$ cat config.mk
export PLATFORM = asap7
export DESIGN_NAME = ball_collision_resolver_flat
export DESIGN_NICKNAME = d
export VERILOG_FILES = /design/src/rtl/ball_collision_resolver_if.sv /design/src/rtl/ball_collision_resolver.sv /design/src/flat_wrapper.sv
export SDC_FILE = /design/constraint.sdc
export NUM_CORES = 2
export LEC_CHECK = 0
export ABC_AREA = 1
export ABC_CLOCK_PERIOD_IN_PS = 1950
export BUFFER_PORTS_ARGS = -buffer_cell BUFx4_ASAP7_75t_R
export CELL_PAD_IN_SITES_DETAIL_PLACEMENT = 1
export CELL_PAD_IN_SITES_GLOBAL_PLACEMENT = 1
export CORE_UTILIZATION = 29
export CORNER = TC
export CTS_CLUSTER_DIAMETER = 20
export DETAILED_ROUTE_END_ITERATION = 8
export HOLD_SLACK_MARGIN = 12.0
export PLACE_DENSITY = 0.65
export RECOVER_POWER = 100
export SYNTH_ARGS = -nofsm -noshare
export SYNTH_HDL_FRONTEND = slang
export SYNTH_SLANG_ARGS = --single-unit
$ cat constraint.sdc
# times in ps, capacitances in fF
create_clock -name clk -period 1950 [get_ports clk]
set_input_delay 195 -clock clk [delete_from_list [all_inputs] [get_ports clk]]
set_output_delay 195 -clock clk [all_outputs]
set_load 2 [all_outputs]
$ cat src/rtl/ball_collision_resolver_if.sv
// Ball-pair request/result bundle for ball_collision_resolver.
// BALL_COLLISION_RESTITUTION_EN adds the restitution coefficient and its FRAC_BITS parameter.
interface ball_collision_resolver_if #(
  parameter int unsigned W = 11
`ifdef BALL_COLLISION_RESTITUTION_EN
  , parameter int unsigned FRAC_BITS = 8
`endif
);
  logic                startCollision;
  logic signed [W-1:0] posX_1, posY_1, velX_1, velY_1;
  logic signed [W-1:0] posX_2, posY_2, velX_2, velY_2;
`ifdef BALL_COLLISION_RESTITUTION_EN
  logic [FRAC_BITS:0]  restitution;
`endif
  logic signed [W-1:0] velXOut_1, velYOut_1, velXOut_2, velYOut_2;
  logic                busy, done, collisionOccurred;

`ifdef BALL_COLLISION_RESTITUTION_EN
  modport master (
    output startCollision, posX_1, posY_1, velX_1, velY_1,
           posX_2, posY_2, velX_2, velY_2, restitution,
    input  velXOut_1, velYOut_1, velXOut_2, velYOut_2, busy, done, collisionOccurred
  );
  modport slave (
    input  startCollision, posX_1, posY_1, velX_1, velY_1,
           posX_2, posY_2, velX_2, velY_2, restitution,
    output velXOut_1, velYOut_1, velXOut_2, velYOut_2, busy, done, collisionOccurred
  );
`else
  modport master (
    output startCollision, posX_1, posY_1, velX_1, velY_1,
           posX_2, posY_2, velX_2, velY_2,
    input  velXOut_1, velYOut_1, velXOut_2, velYOut_2, busy, done, collisionOccurred
  );
  modport slave (
    input  startCollision, posX_1, posY_1, velX_1, velY_1,
           posX_2, posY_2, velX_2, velY_2,
    output velXOut_1, velYOut_1, velXOut_2, velYOut_2, busy, done, collisionOccurred
  );
`endif
endinterface

$ cat src/rtl/ball_collision_resolver.sv
// Equal-mass ball-ball collision resolver: k = (dv.d)/|d|^2 via restoring divider, v1 -= k*d, v2 += k*d.
// Define BALL_COLLISION_RESTITUTION_EN to add the restitution input and its extra scaling cycle.
module ball_collision_resolver #(
  parameter int unsigned W         = 11,
  parameter int unsigned FRAC_BITS = 8
) (
  input  logic                      clk,
  input  logic                      resetN,
  ball_collision_resolver_if.slave  bus
);

  localparam int unsigned DW         = W + 1;
  localparam int unsigned DOT_W      = 2 * W + 2;
  localparam int unsigned NUM_W      = 2 * W + 2 + FRAC_BITS;
  localparam int unsigned DIV_CYCLES = NUM_W;
  localparam int unsigned CNT_W      = $clog2(DIV_CYCLES + 1);
  localparam int unsigned PW         = NUM_W + DW + 1;

  localparam logic signed [PW-1:0] RND  = PW'(1) <<< (FRAC_BITS - 1);
  localparam logic signed [PW-1:0] VMAX = PW'((1 << (W - 1)) - 1);
  localparam logic signed [PW-1:0] VMIN = ~VMAX;

`ifdef BALL_COLLISION_RESTITUTION_EN
  localparam int unsigned        KW    = NUM_W + FRAC_BITS + 2;
  localparam logic [KW-1:0]      ONE_K = KW'(1) << FRAC_BITS;
`endif

  typedef enum logic [2:0] {
    S_IDLE, S_DIFF, S_DOT, S_DIV, S_SCALE, S_APPLY, S_DONE
  } state_t;

  state_t state_q, state_d;

  logic signed [W-1:0]  px1_q, py1_q, vx1_q, vy1_q;
  logic signed [W-1:0]  px2_q, py2_q, vx2_q, vy2_q;
`ifdef BALL_COLLISION_RESTITUTION_EN
  logic [FRAC_BITS:0]   e_q;
`endif
  logic signed [DW-1:0] dx_q, dy_q, dvx_q, dvy_q;
  logic [DOT_W-1:0]     nsq_q, rem_q;
  logic [NUM_W-1:0]     dq_q;
  logic [CNT_W-1:0]     cnt_q;
  logic signed [W-1:0]  vox1_q, voy1_q, vox2_q, voy2_q;
  logic                 busy_q, done_q, coll_q;

  logic                 latch_c, skip_c, div_init_c, div_step_c, apply_c;
`ifdef BALL_COLLISION_RESTITUTION_EN
  logic                 scale_c;
`endif
  logic                 busy_d, done_d;

  logic signed [DOT_W-1:0] dot_c;
  logic [DOT_W-1:0]        nsq_c;
  logic [DOT_W:0]          rem_sh_c;
  logic                    fit_c;
  logic signed [PW-1:0]    k_c, px_c, py_c;
  logic signed [W-1:0]     nvx1_c, nvy1_c, nvx2_c, nvy2_c;

  function automatic logic signed [W-1:0] sat(input logic signed [PW-1:0] x);
    if (x > VMAX)      return W'(VMAX);
    else if (x < VMIN) return W'(VMIN);
    else               return W'(x);
  endfunction

  // Dot product and squared distance of the latched difference vectors
  assign dot_c = DOT_W'(dvx_q) * DOT_W'(dx_q) + DOT_W'(dvy_q) * DOT_W'(dy_q);
  assign nsq_c = DOT_W'(dx_q) * DOT_W'(dx_q) + DOT_W'(dy_q) * DOT_W'(dy_q);

  // One restoring-division step: dq_q shifts dividend bits out and quotient bits in
  assign rem_sh_c = {rem_q, dq_q[NUM_W-1]};
  assign fit_c    = (rem_sh_c >= {1'b0, nsq_q});

  // Impulse per axis, rounded to nearest, then saturated velocity update
  assign k_c    = PW'(dq_q);
  assign px_c   = (k_c * PW'(dx_q) + RND) >>> FRAC_BITS;
  assign py_c   = (k_c * PW'(dy_q) + RND) >>> FRAC_BITS;
  assign nvx1_c = sat(PW'(vx1_q) - px_c);
  assign nvy1_c = sat(PW'(vy1_q) - py_c);
  assign nvx2_c = sat(PW'(vx2_q) + px_c);
  assign nvy2_c = sat(PW'(vy2_q) + py_c);

  always_ff @(posedge clk or negedge resetN) begin
    if (!resetN) state_q <= S_IDLE;
    else         state_q <= state_d;
  end

  always_comb begin
    state_d    = state_q;
    latch_c    = 1'b0;
    skip_c     = 1'b0;
    div_init_c = 1'b0;
    div_step_c = 1'b0;
    apply_c    = 1'b0;
`ifdef BALL_COLLISION_RESTITUTION_EN
    scale_c    = 1'b0;
`endif
    case (state_q)
      S_IDLE: begin
        if (bus.startCollision) begin
          latch_c = 1'b1;
          state_d = S_DIFF;
        end
      end
      S_DIFF: state_d = S_DOT;
      S_DOT: begin
        // Coincident centres or separating balls leave velocities untouched
        if (nsq_c == '0 || dot_c[DOT_W-1] || dot_c == '0) begin
          skip_c  = 1'b1;
          state_d = S_DONE;
        end else begin
          div_init_c = 1'b1;
          state_d    = S_DIV;
        end
      end
      S_DIV: begin
        div_step_c = 1'b1;
        if (cnt_q == CNT_W'(DIV_CYCLES - 1)) begin
`ifdef BALL_COLLISION_RESTITUTION_EN
          state_d = S_SCALE;
`else
          state_d = S_APPLY;
`endif
        end
      end
`ifdef BALL_COLLISION_RESTITUTION_EN
      S_SCALE: begin
        scale_c = 1'b1;
        state_d = S_APPLY;
      end
`endif
      S_APPLY: begin
        apply_c = 1'b1;
        state_d = S_DONE;
      end
      S_DONE:  state_d = S_IDLE;
      default: state_d = S_IDLE;
    endcase
    busy_d = (state_d != S_IDLE);
    done_d = (state_d == S_DONE);
  end

  always_ff @(posedge clk or negedge resetN) begin
    if (!resetN) begin
      px1_q  <= '0; py1_q <= '0; vx1_q <= '0; vy1_q <= '0;
      px2_q  <= '0; py2_q <= '0; vx2_q <= '0; vy2_q <= '0;
`ifdef BALL_COLLISION_RESTITUTION_EN
      e_q    <= '0;
`endif
      dx_q   <= '0; dy_q  <= '0; dvx_q <= '0; dvy_q <= '0;
      nsq_q  <= '0;
      rem_q  <= '0;
      dq_q   <= '0;
      cnt_q  <= '0;
      vox1_q <= '0; voy1_q <= '0; vox2_q <= '0; voy2_q <= '0;
      busy_q <= 1'b0;
      done_q <= 1'b0;
      coll_q <= 1'b0;
    end else begin
      busy_q <= busy_d;
      done_q <= done_d;
      if (latch_c) begin
        px1_q <= bus.posX_1; py1_q <= bus.posY_1;
        vx1_q <= bus.velX_1; vy1_q <= bus.velY_1;
        px2_q <= bus.posX_2; py2_q <= bus.posY_2;
        vx2_q <= bus.velX_2; vy2_q <= bus.velY_2;
`ifdef BALL_COLLISION_RESTITUTION_EN
        e_q   <= bus.restitution;
`endif
      end
      if (state_q == S_DIFF) begin
        dx_q  <= DW'(px2_q) - DW'(px1_q);
        dy_q  <= DW'(py2_q) - DW'(py1_q);
        dvx_q <= DW'(vx1_q) - DW'(vx2_q);
        dvy_q <= DW'(vy1_q) - DW'(vy2_q);
      end
      if (div_init_c) begin
        nsq_q <= nsq_c;
        rem_q <= '0;
        dq_q  <= NUM_W'(dot_c) << FRAC_BITS;
        cnt_q <= '0;
      end
      if (div_step_c) begin
        rem_q <= fit_c ? DOT_W'(rem_sh_c - {1'b0, nsq_q}) : DOT_W'(rem_sh_c);
        dq_q  <= {dq_q[NUM_W-2:0], fit_c};
        cnt_q <= cnt_q + CNT_W'(1);
      end
`ifdef BALL_COLLISION_RESTITUTION_EN
      // k' = k*(1+e)/2, truncated
      if (scale_c) begin
        dq_q <= NUM_W'((KW'(dq_q) * (ONE_K + KW'(e_q))) >> (FRAC_BITS + 1));
      end
`endif
      if (skip_c) begin
        vox1_q <= vx1_q; voy1_q <= vy1_q;
        vox2_q <= vx2_q; voy2_q <= vy2_q;
        coll_q <= 1'b0;
      end
      if (apply_c) begin
        vox1_q <= nvx1_c; voy1_q <= nvy1_c;
        vox2_q <= nvx2_c; voy2_q <= nvy2_c;
        coll_q <= 1'b1;
      end
    end
  end

  assign bus.velXOut_1         = vox1_q;
  assign bus.velYOut_1         = voy1_q;
  assign bus.velXOut_2         = vox2_q;
  assign bus.velYOut_2         = voy2_q;
  assign bus.busy              = busy_q;
  assign bus.done              = done_q;
  assign bus.collisionOccurred = coll_q;

endmodule

$ cat src/flat_wrapper.sv
// flat-port wrapper written by rule: the top's interface ports become plain ports
module ball_collision_resolver_flat 
#(
  parameter int unsigned W         = 11,
  parameter int unsigned FRAC_BITS = 8
)
  (clk, resetN, bus_startCollision, bus_posX_1, bus_posY_1, bus_velX_1, bus_velY_1, bus_posX_2, bus_posY_2, bus_velX_2, bus_velY_2, bus_velXOut_1, bus_velYOut_1, bus_velXOut_2, bus_velYOut_2, bus_busy, bus_done, bus_collisionOccurred);
  ball_collision_resolver_if #(.W(W)) bus_i ();
  input  logic clk;
  input  logic resetN;
  input wire logic [$bits(bus_i.startCollision)-1:0] bus_startCollision;
  input wire logic [$bits(bus_i.posX_1)-1:0] bus_posX_1;
  input wire logic [$bits(bus_i.posY_1)-1:0] bus_posY_1;
  input wire logic [$bits(bus_i.velX_1)-1:0] bus_velX_1;
  input wire logic [$bits(bus_i.velY_1)-1:0] bus_velY_1;
  input wire logic [$bits(bus_i.posX_2)-1:0] bus_posX_2;
  input wire logic [$bits(bus_i.posY_2)-1:0] bus_posY_2;
  input wire logic [$bits(bus_i.velX_2)-1:0] bus_velX_2;
  input wire logic [$bits(bus_i.velY_2)-1:0] bus_velY_2;
  output wire logic [$bits(bus_i.velXOut_1)-1:0] bus_velXOut_1;
  output wire logic [$bits(bus_i.velYOut_1)-1:0] bus_velYOut_1;
  output wire logic [$bits(bus_i.velXOut_2)-1:0] bus_velXOut_2;
  output wire logic [$bits(bus_i.velYOut_2)-1:0] bus_velYOut_2;
  output wire logic [$bits(bus_i.busy)-1:0] bus_busy;
  output wire logic [$bits(bus_i.done)-1:0] bus_done;
  output wire logic [$bits(bus_i.collisionOccurred)-1:0] bus_collisionOccurred;
  assign bus_i.startCollision = bus_startCollision;
  assign bus_i.posX_1 = bus_posX_1;
  assign bus_i.posY_1 = bus_posY_1;
  assign bus_i.velX_1 = bus_velX_1;
  assign bus_i.velY_1 = bus_velY_1;
  assign bus_i.posX_2 = bus_posX_2;
  assign bus_i.posY_2 = bus_posY_2;
  assign bus_i.velX_2 = bus_velX_2;
  assign bus_i.velY_2 = bus_velY_2;
  assign bus_velXOut_1 = bus_i.velXOut_1;
  assign bus_velYOut_1 = bus_i.velYOut_1;
  assign bus_velXOut_2 = bus_i.velXOut_2;
  assign bus_velYOut_2 = bus_i.velYOut_2;
  assign bus_busy = bus_i.busy;
  assign bus_done = bus_i.done;
  assign bus_collisionOccurred = bus_i.collisionOccurred;
  ball_collision_resolver #(.W(W), .FRAC_BITS(FRAC_BITS)) u_core (.clk(clk), .resetN(resetN), .bus(bus_i));
endmodule
# Yosys cells after proc, flatten, opt, wreduce, memory -nomap -nowiden
# Index checks and enable logic that the tools add are counted.
[totals] reg_bits=272 input_bits=91 output_inout_bits=47 word_cells=104
[op_classes] addsub=14 multipliers=6 magnitude_cmp=9 n_eq_ne=6 mux=37 reduce_logical=8
[op_table] op="$gt 45x11->1 const B" count=4
[op_table] op="$lt 45x11->1 const B" count=4
[op_table] op="$mux 11" count=16
[op_table] op="$mul 12x12->24" count=4
[op_table] op="$add 45x9->45 const B" count=2
[op_table] op="$mul 33x12->45" count=2
[op_table] op="$add 11x37->38" count=2
[op_table] op="$sub 11x37->38" count=2
[op_table] op="$mux 24" count=3
[op_table] op="$mux 32" count=2
[op_table] op="$add 24x24->24" count=2
[op_table] op="$logic_not 24->1" count=2
[op_table] op="$sub 11x11->12" count=4
[op_table] op="$ge 25x24->1" count=1
[op_table] op="$sub 24x24->24" count=1
[op_table] op="$pmux 3 s5" count=1
[op_table] op="$mux 6" count=2
[op_table] op="$mux 1" count=10
[op_table] op="$mux 3" count=3
[op_table] op="$add 6x1->6 const B" count=1
[op_table] op="$eq 3x2->1 const B" count=2
[op_table] op="$eq 3x3->1 const B" count=2
[op_table] op="$eq 6x5->1 const B" count=1
[op_table] op="$reduce_bool 2->1" count=2
[op_table] op="other kinds (4)" count=5

# Longest topological paths before layout
[logic_depth] word_depth=9 mapped_depth=46 ltp_nobuf=44

# Worst setup path before layout
# No wires, ideal clock.
[synth_path] path_kind="register -> register" startpoint="register u_core.dx_q[2]" endpoint="register u_core.dq_q[20]" setup_time_ps=28.5 arrival_time_ps=1416.6 t_required_ps=1921.5 slack_ps=504.9 stages_incl_launch_ff=45 n_path_buf=7 synth_period_minus_slack_ps=1445.1 path_cell_list="DFFASRHQNx1 -> BUFx2 -> BUFx2 -> BUFx2 -> BUFx2 -> NOR2x1 -> FAx1 -> INVx1 -> FAx1 -> INVx1 -> FAx1 -> INVx1 -> FAx1 -> INVx1 -> FAx1 -> INVx1 -> FAx1 -> INVx1 -> [9 not listed] -> OAI21x1 -> AO21x1 -> FAx1 -> AND3x1 -> AND4x1 -> AND5x1 -> AND3x1 -> AND5x1 -> AND3x1 -> AND3x1 -> NAND3x1 -> OAI21x1 -> NOR2x1 -> AO21x1 -> BUFx2 -> BUFx2 -> BUFx2 -> OAI21x1"
[synth_between] elab_chain_cells=8 word_cells_on_any_way=13 cone_classes="2 x add/sub; 2 x mul; 4 x mux; 5 x reduce/logical"
[synth_lines] item="start, declared" line_no="ball_collision_resolver.sv:39" source="logic signed [DW-1:0] dx_q, dy_q, dvx_q, dvy_q;"
[synth_lines] item="start signal, assigned" line_no="ball_collision_resolver.sv:171" source="dx_q <= DW'(px2_q) - DW'(px1_q);"
[synth_lines] item="$mul 12x12->24" line_no="ball_collision_resolver.sv:67" source="assign nsq_c = DOT_W'(dx_q) * DOT_W'(dx_q) + DOT_W'(dy_q) * DOT_W'(dy_q);"
[synth_lines] item="$add 24x24->24" line_no="ball_collision_resolver.sv:67"
[synth_lines] item="$logic_not 24->1" line_no="ball_collision_resolver.sv:107" source="if (nsq_c == '0 || dot_c[DOT_W-1] || dot_c == '0) begin"
[synth_lines] item="$logic_or 1x1->1 (2 in a row)" line_no="ball_collision_resolver.sv:107"
[synth_lines] item="$mux 1" line_no="ball_collision_resolver.sv:107"
[synth_lines] item="$mux 1" line_no="ball_collision_resolver.sv:97" source="case (state_q)"
[synth_lines] item="$reduce_bool 2->1 (no source line)"
[synth_lines] item="end signal, assigned" line_no="ball_collision_resolver.sv:179" source="dq_q <= NUM_W'(dot_c) << FRAC_BITS;"
[synth_lines] item="end signal, assigned" line_no="ball_collision_resolver.sv:184" source="dq_q <= {dq_q[NUM_W-2:0], fit_c};"
[synth_lines] item="end, declared" line_no="ball_collision_resolver.sv:41" source="logic [NUM_W-1:0] dq_q;"
# Parallel ways exist; a longest one is shown, timed or not. The select of a mux whose other input is x is not followed.
# A chain may end at the register's enable or synchronous reset.

# Final worst setup path
[layout_path] startpoint="register u_core.dy_q[0]" endpoint="register u_core.voy2_q[0], in the netlist u_core.bus.velYOut_2[0]"
[layout_between] elab_chain_cells=8 word_cells_on_any_way=19 cone_classes="4 x add/sub; 3 x mul; 2 x order compare; 5 x mux; 5 x reduce/logical"
[layout_lines] item="start, declared" line_no="ball_collision_resolver.sv:39"
[layout_lines] item="start signal, assigned" line_no="ball_collision_resolver.sv:172" source="dy_q <= DW'(py2_q) - DW'(py1_q);"
[layout_lines] item="branches (longest 8 deep; another with $mul 33x12->45)"
[layout_lines] item="end signal, assigned" line_no="ball_collision_resolver.sv:195" source="vox2_q <= vx2_q; voy2_q <= vy2_q;"
[layout_lines] item="end signal, assigned" line_no="ball_collision_resolver.sv:200" source="vox2_q <= nvx2_c; voy2_q <= nvy2_c;"
[layout_lines] item="end, declared" line_no="ball_collision_resolver.sv:43" source="logic signed [W-1:0] vox1_q, voy1_q, vox2_q, voy2_q;"
# Parallel ways; which one is timed is not known.

==> metrics <==
drt wl/cell=2.68 um; Yosys top cell area share=19.0%; top post-synthesis cells by area=FAx1, NOR2x1, INVx1; # IOs=138; input/output buffers=137; Sink Count=272; routability congestion estimate=0.600; MaxCap Viol Count=0; clock slew seen by the registers of the worst setup and hold paths=16 ps; Fillers=23,300; multi-input logic area=906 um^2; vias per cell=7.16; main combinational cell family by area after synthesis=simple AND/OR/NAND/NOR gates; xor/xnor share of the synthesized area=11.4%; worst skew pair latency=94 ps; first-pass GRT wire length=46,700 um; CP startpoint kind=flop; Syn. warnings=1; Resize count post-CTS=0; TritonCTS buffer count=21; top_reg_cell synth=DFFASRHQNx1; largest net degree at the start of global routing=76; Yosys reg bits=272; setup_tns=0 ps; final core utilization=30.0%; sequential share of the synthesized area=8.95%; die extent in y=65.0 um; most frequent cells in the layout=INVx1, NOR2x1, FAx1; worst hold path type=flop to flop; unrepaired setup endpoints after global routing=false; CTS max path bufs=3; ys async rst share=100%; Detailed Place HPWL=26,400 um; Final Hold Vio Count=0; clock root buffer=BUFx16f; Starting Density=29.1%; crit-path max cell delay=118 ps; crit-path max FO=47; Rel. slew slack=-25.8%; Compound-Gate Fraction of Synth Area=18.1%; vias in the first global route=79,200; via count=83,200; Post-Place Cells=11,600; most common cell after layout, fill and taps aside=INVx1; final period utilization=90.6%; distinct cell type count after synthesis=43; post-synthesis adder-cell area fraction=19.4%; area leader, netlist=FAx1; Final min period=1767 ps; number of diodes=0; status=complete, but fails checks; share of layout cells above drive strength 1=15.9%; CP max-delay cell=BUFx2; Final setup viols=0; Mapped Cells=10,800; Post-Layout Cell Count=11,600; worst slew pin tran=403 ps; # hold bufs at CTS=0; CTS tree=done; Netlist Area Pre-Place=1150 um^2; Area Growth Syn to Fin=3.24%; FMAX=566 MHz; chip width=65.0 um; CTS H-tree depth=1; Fin Clk Skew=13.7 ps; Remaining DRCs=0; core footprint=3960 um^2; grt ovf=0; failing checks=max-slew violations; die area=4230 um^2; crit path DAT=1850 ps; Max Slew Vio Count=159; storage element area=103 um^2; DRT antenna net count=0; final WL=31,200 um; simple-gate share of the synthesized area=29.7%; endpoint class of the critical path=flop; Worst Path Required=2032 ps; Post-CTS Setup Bufs=0; row count=233; fin nets=12,100; Initial DRC Count=1,486; crit path kind=flop to flop; Pre-antenna DRT Iters=6; gr usage total=8.76%; synthesized area per cell=0.107 um^2
## cells by family after synthesis
kind of cell,count (synthesis)
DFF,272
adders and majority gates,1107
other,1
and+or+nand+nor,3679
AOI/OAI and AO/OA,1909
xor gates and xnor gates,820
buffers and inverters,2986
## routing by layer
metal,vias up,track usage [%],routed length [um]
M6,2,0,0
M2,49700,21.5,12600
M5,4,0.627,366
M3,3422,18.7,15900
M7,-,0,0
M4,228,1.29,2260
M1,29800,-,-
## worst max-delay path, delay by kind of cell, from the launching register on
kind	cells	cell delay, ps
AO/OA/AOI/OAI	8	169
XOR/XNOR	2	81
adder cells (fa/ha/maj)	6	310
buffers and inverters	10	534
flip-flops	1	110
AND/OR/NAND/NOR	15	483
## cell type report
type	count	area share, %
Multi-Input combinational cell	7515	76.1
Inverter	2571	9.46
Sequential cell	272	8.67
Timing Repair Buffer	252	2.07
Tap cell	701	1.72
Tie cell	272	1.00
Clock buffer	27	0.827
Clock inverter	10	0.116
## synth_stat cells, types with 13 or more instances
master / number
INVx1: 2569
NOR2x1: 2024
FAx1: 1075
NAND2x1: 764
XOR2x2: 694
AO21x1: 563
OAI21x1: 557
AOI21x1: 517
AND2x2: 416
BUFx2: 403
DFFASRHQNx1: 272
NAND3x1: 143
XNOR2x2: 125
AND3x1: 111
NOR3x1: 108
OA21x2: 105
AO32x1: 56
OR3x1: 47
MAJx2: 32
OAI22x1: 29
OR2x2: 20
AO22x1: 16
AOI211x1: 16
NOR2x2: 16
AO221x1: 15
AOI22x1: 13
## metrics by stage
step	worst slack (ps)	hold slack, ps	area [um^2]
after global routing	141	57.7	1190
after detailed placement	338	57.1	1180
after CTS	335	56.9	1190
after global placement	347	56.0	1180
final	183	56.8	1190
after floorplan	505	54.8	1160
## flip-flops by register name (all words and copies together), names as in the netlist, 6 cells and up
signal,count
u_core.dq_q,32
u_core.nsq_q,24
u_core.rem_q,24
u_core.dvx_q,12
u_core.dvy_q,12
u_core.dx_q,12
u_core.dy_q,12
u_core.bus.velXOut_1,11
u_core.bus.velXOut_2,11
u_core.bus.velYOut_1,11
u_core.bus.velYOut_2,11
u_core.px1_q,11
u_core.px2_q,11
u_core.py1_q,11
u_core.py2_q,11
u_core.vx1_q,11
u_core.vx2_q,11
u_core.vy1_q,11
u_core.vy2_q,11
u_core.cnt_q,6
## path summary, 6_finish.rpt
path	startpoint	end	slack (ps)	cells past startpoint
hold / removal	u_core.cnt_q[2]	u_core.cnt_q[2]	57	1
min in group asynchronous	resetN	u_core.rem_q[10]	142	1
max in group asynchronous	resetN	u_core.bus.collisionOccurred	1376	3
hold reg to reg	u_core.cnt_q[2]	u_core.cnt_q[2]	57	1
setup reg to reg	u_core.dy_q[0]	u_core.bus.velYOut_2[0]	183	41
setup / recovery	u_core.dy_q[0]	u_core.bus.velYOut_2[0]	183	41
Power is not shown: default switching activity piles up to over one toggle a cycle in this logic, so the estimate is an artifact.
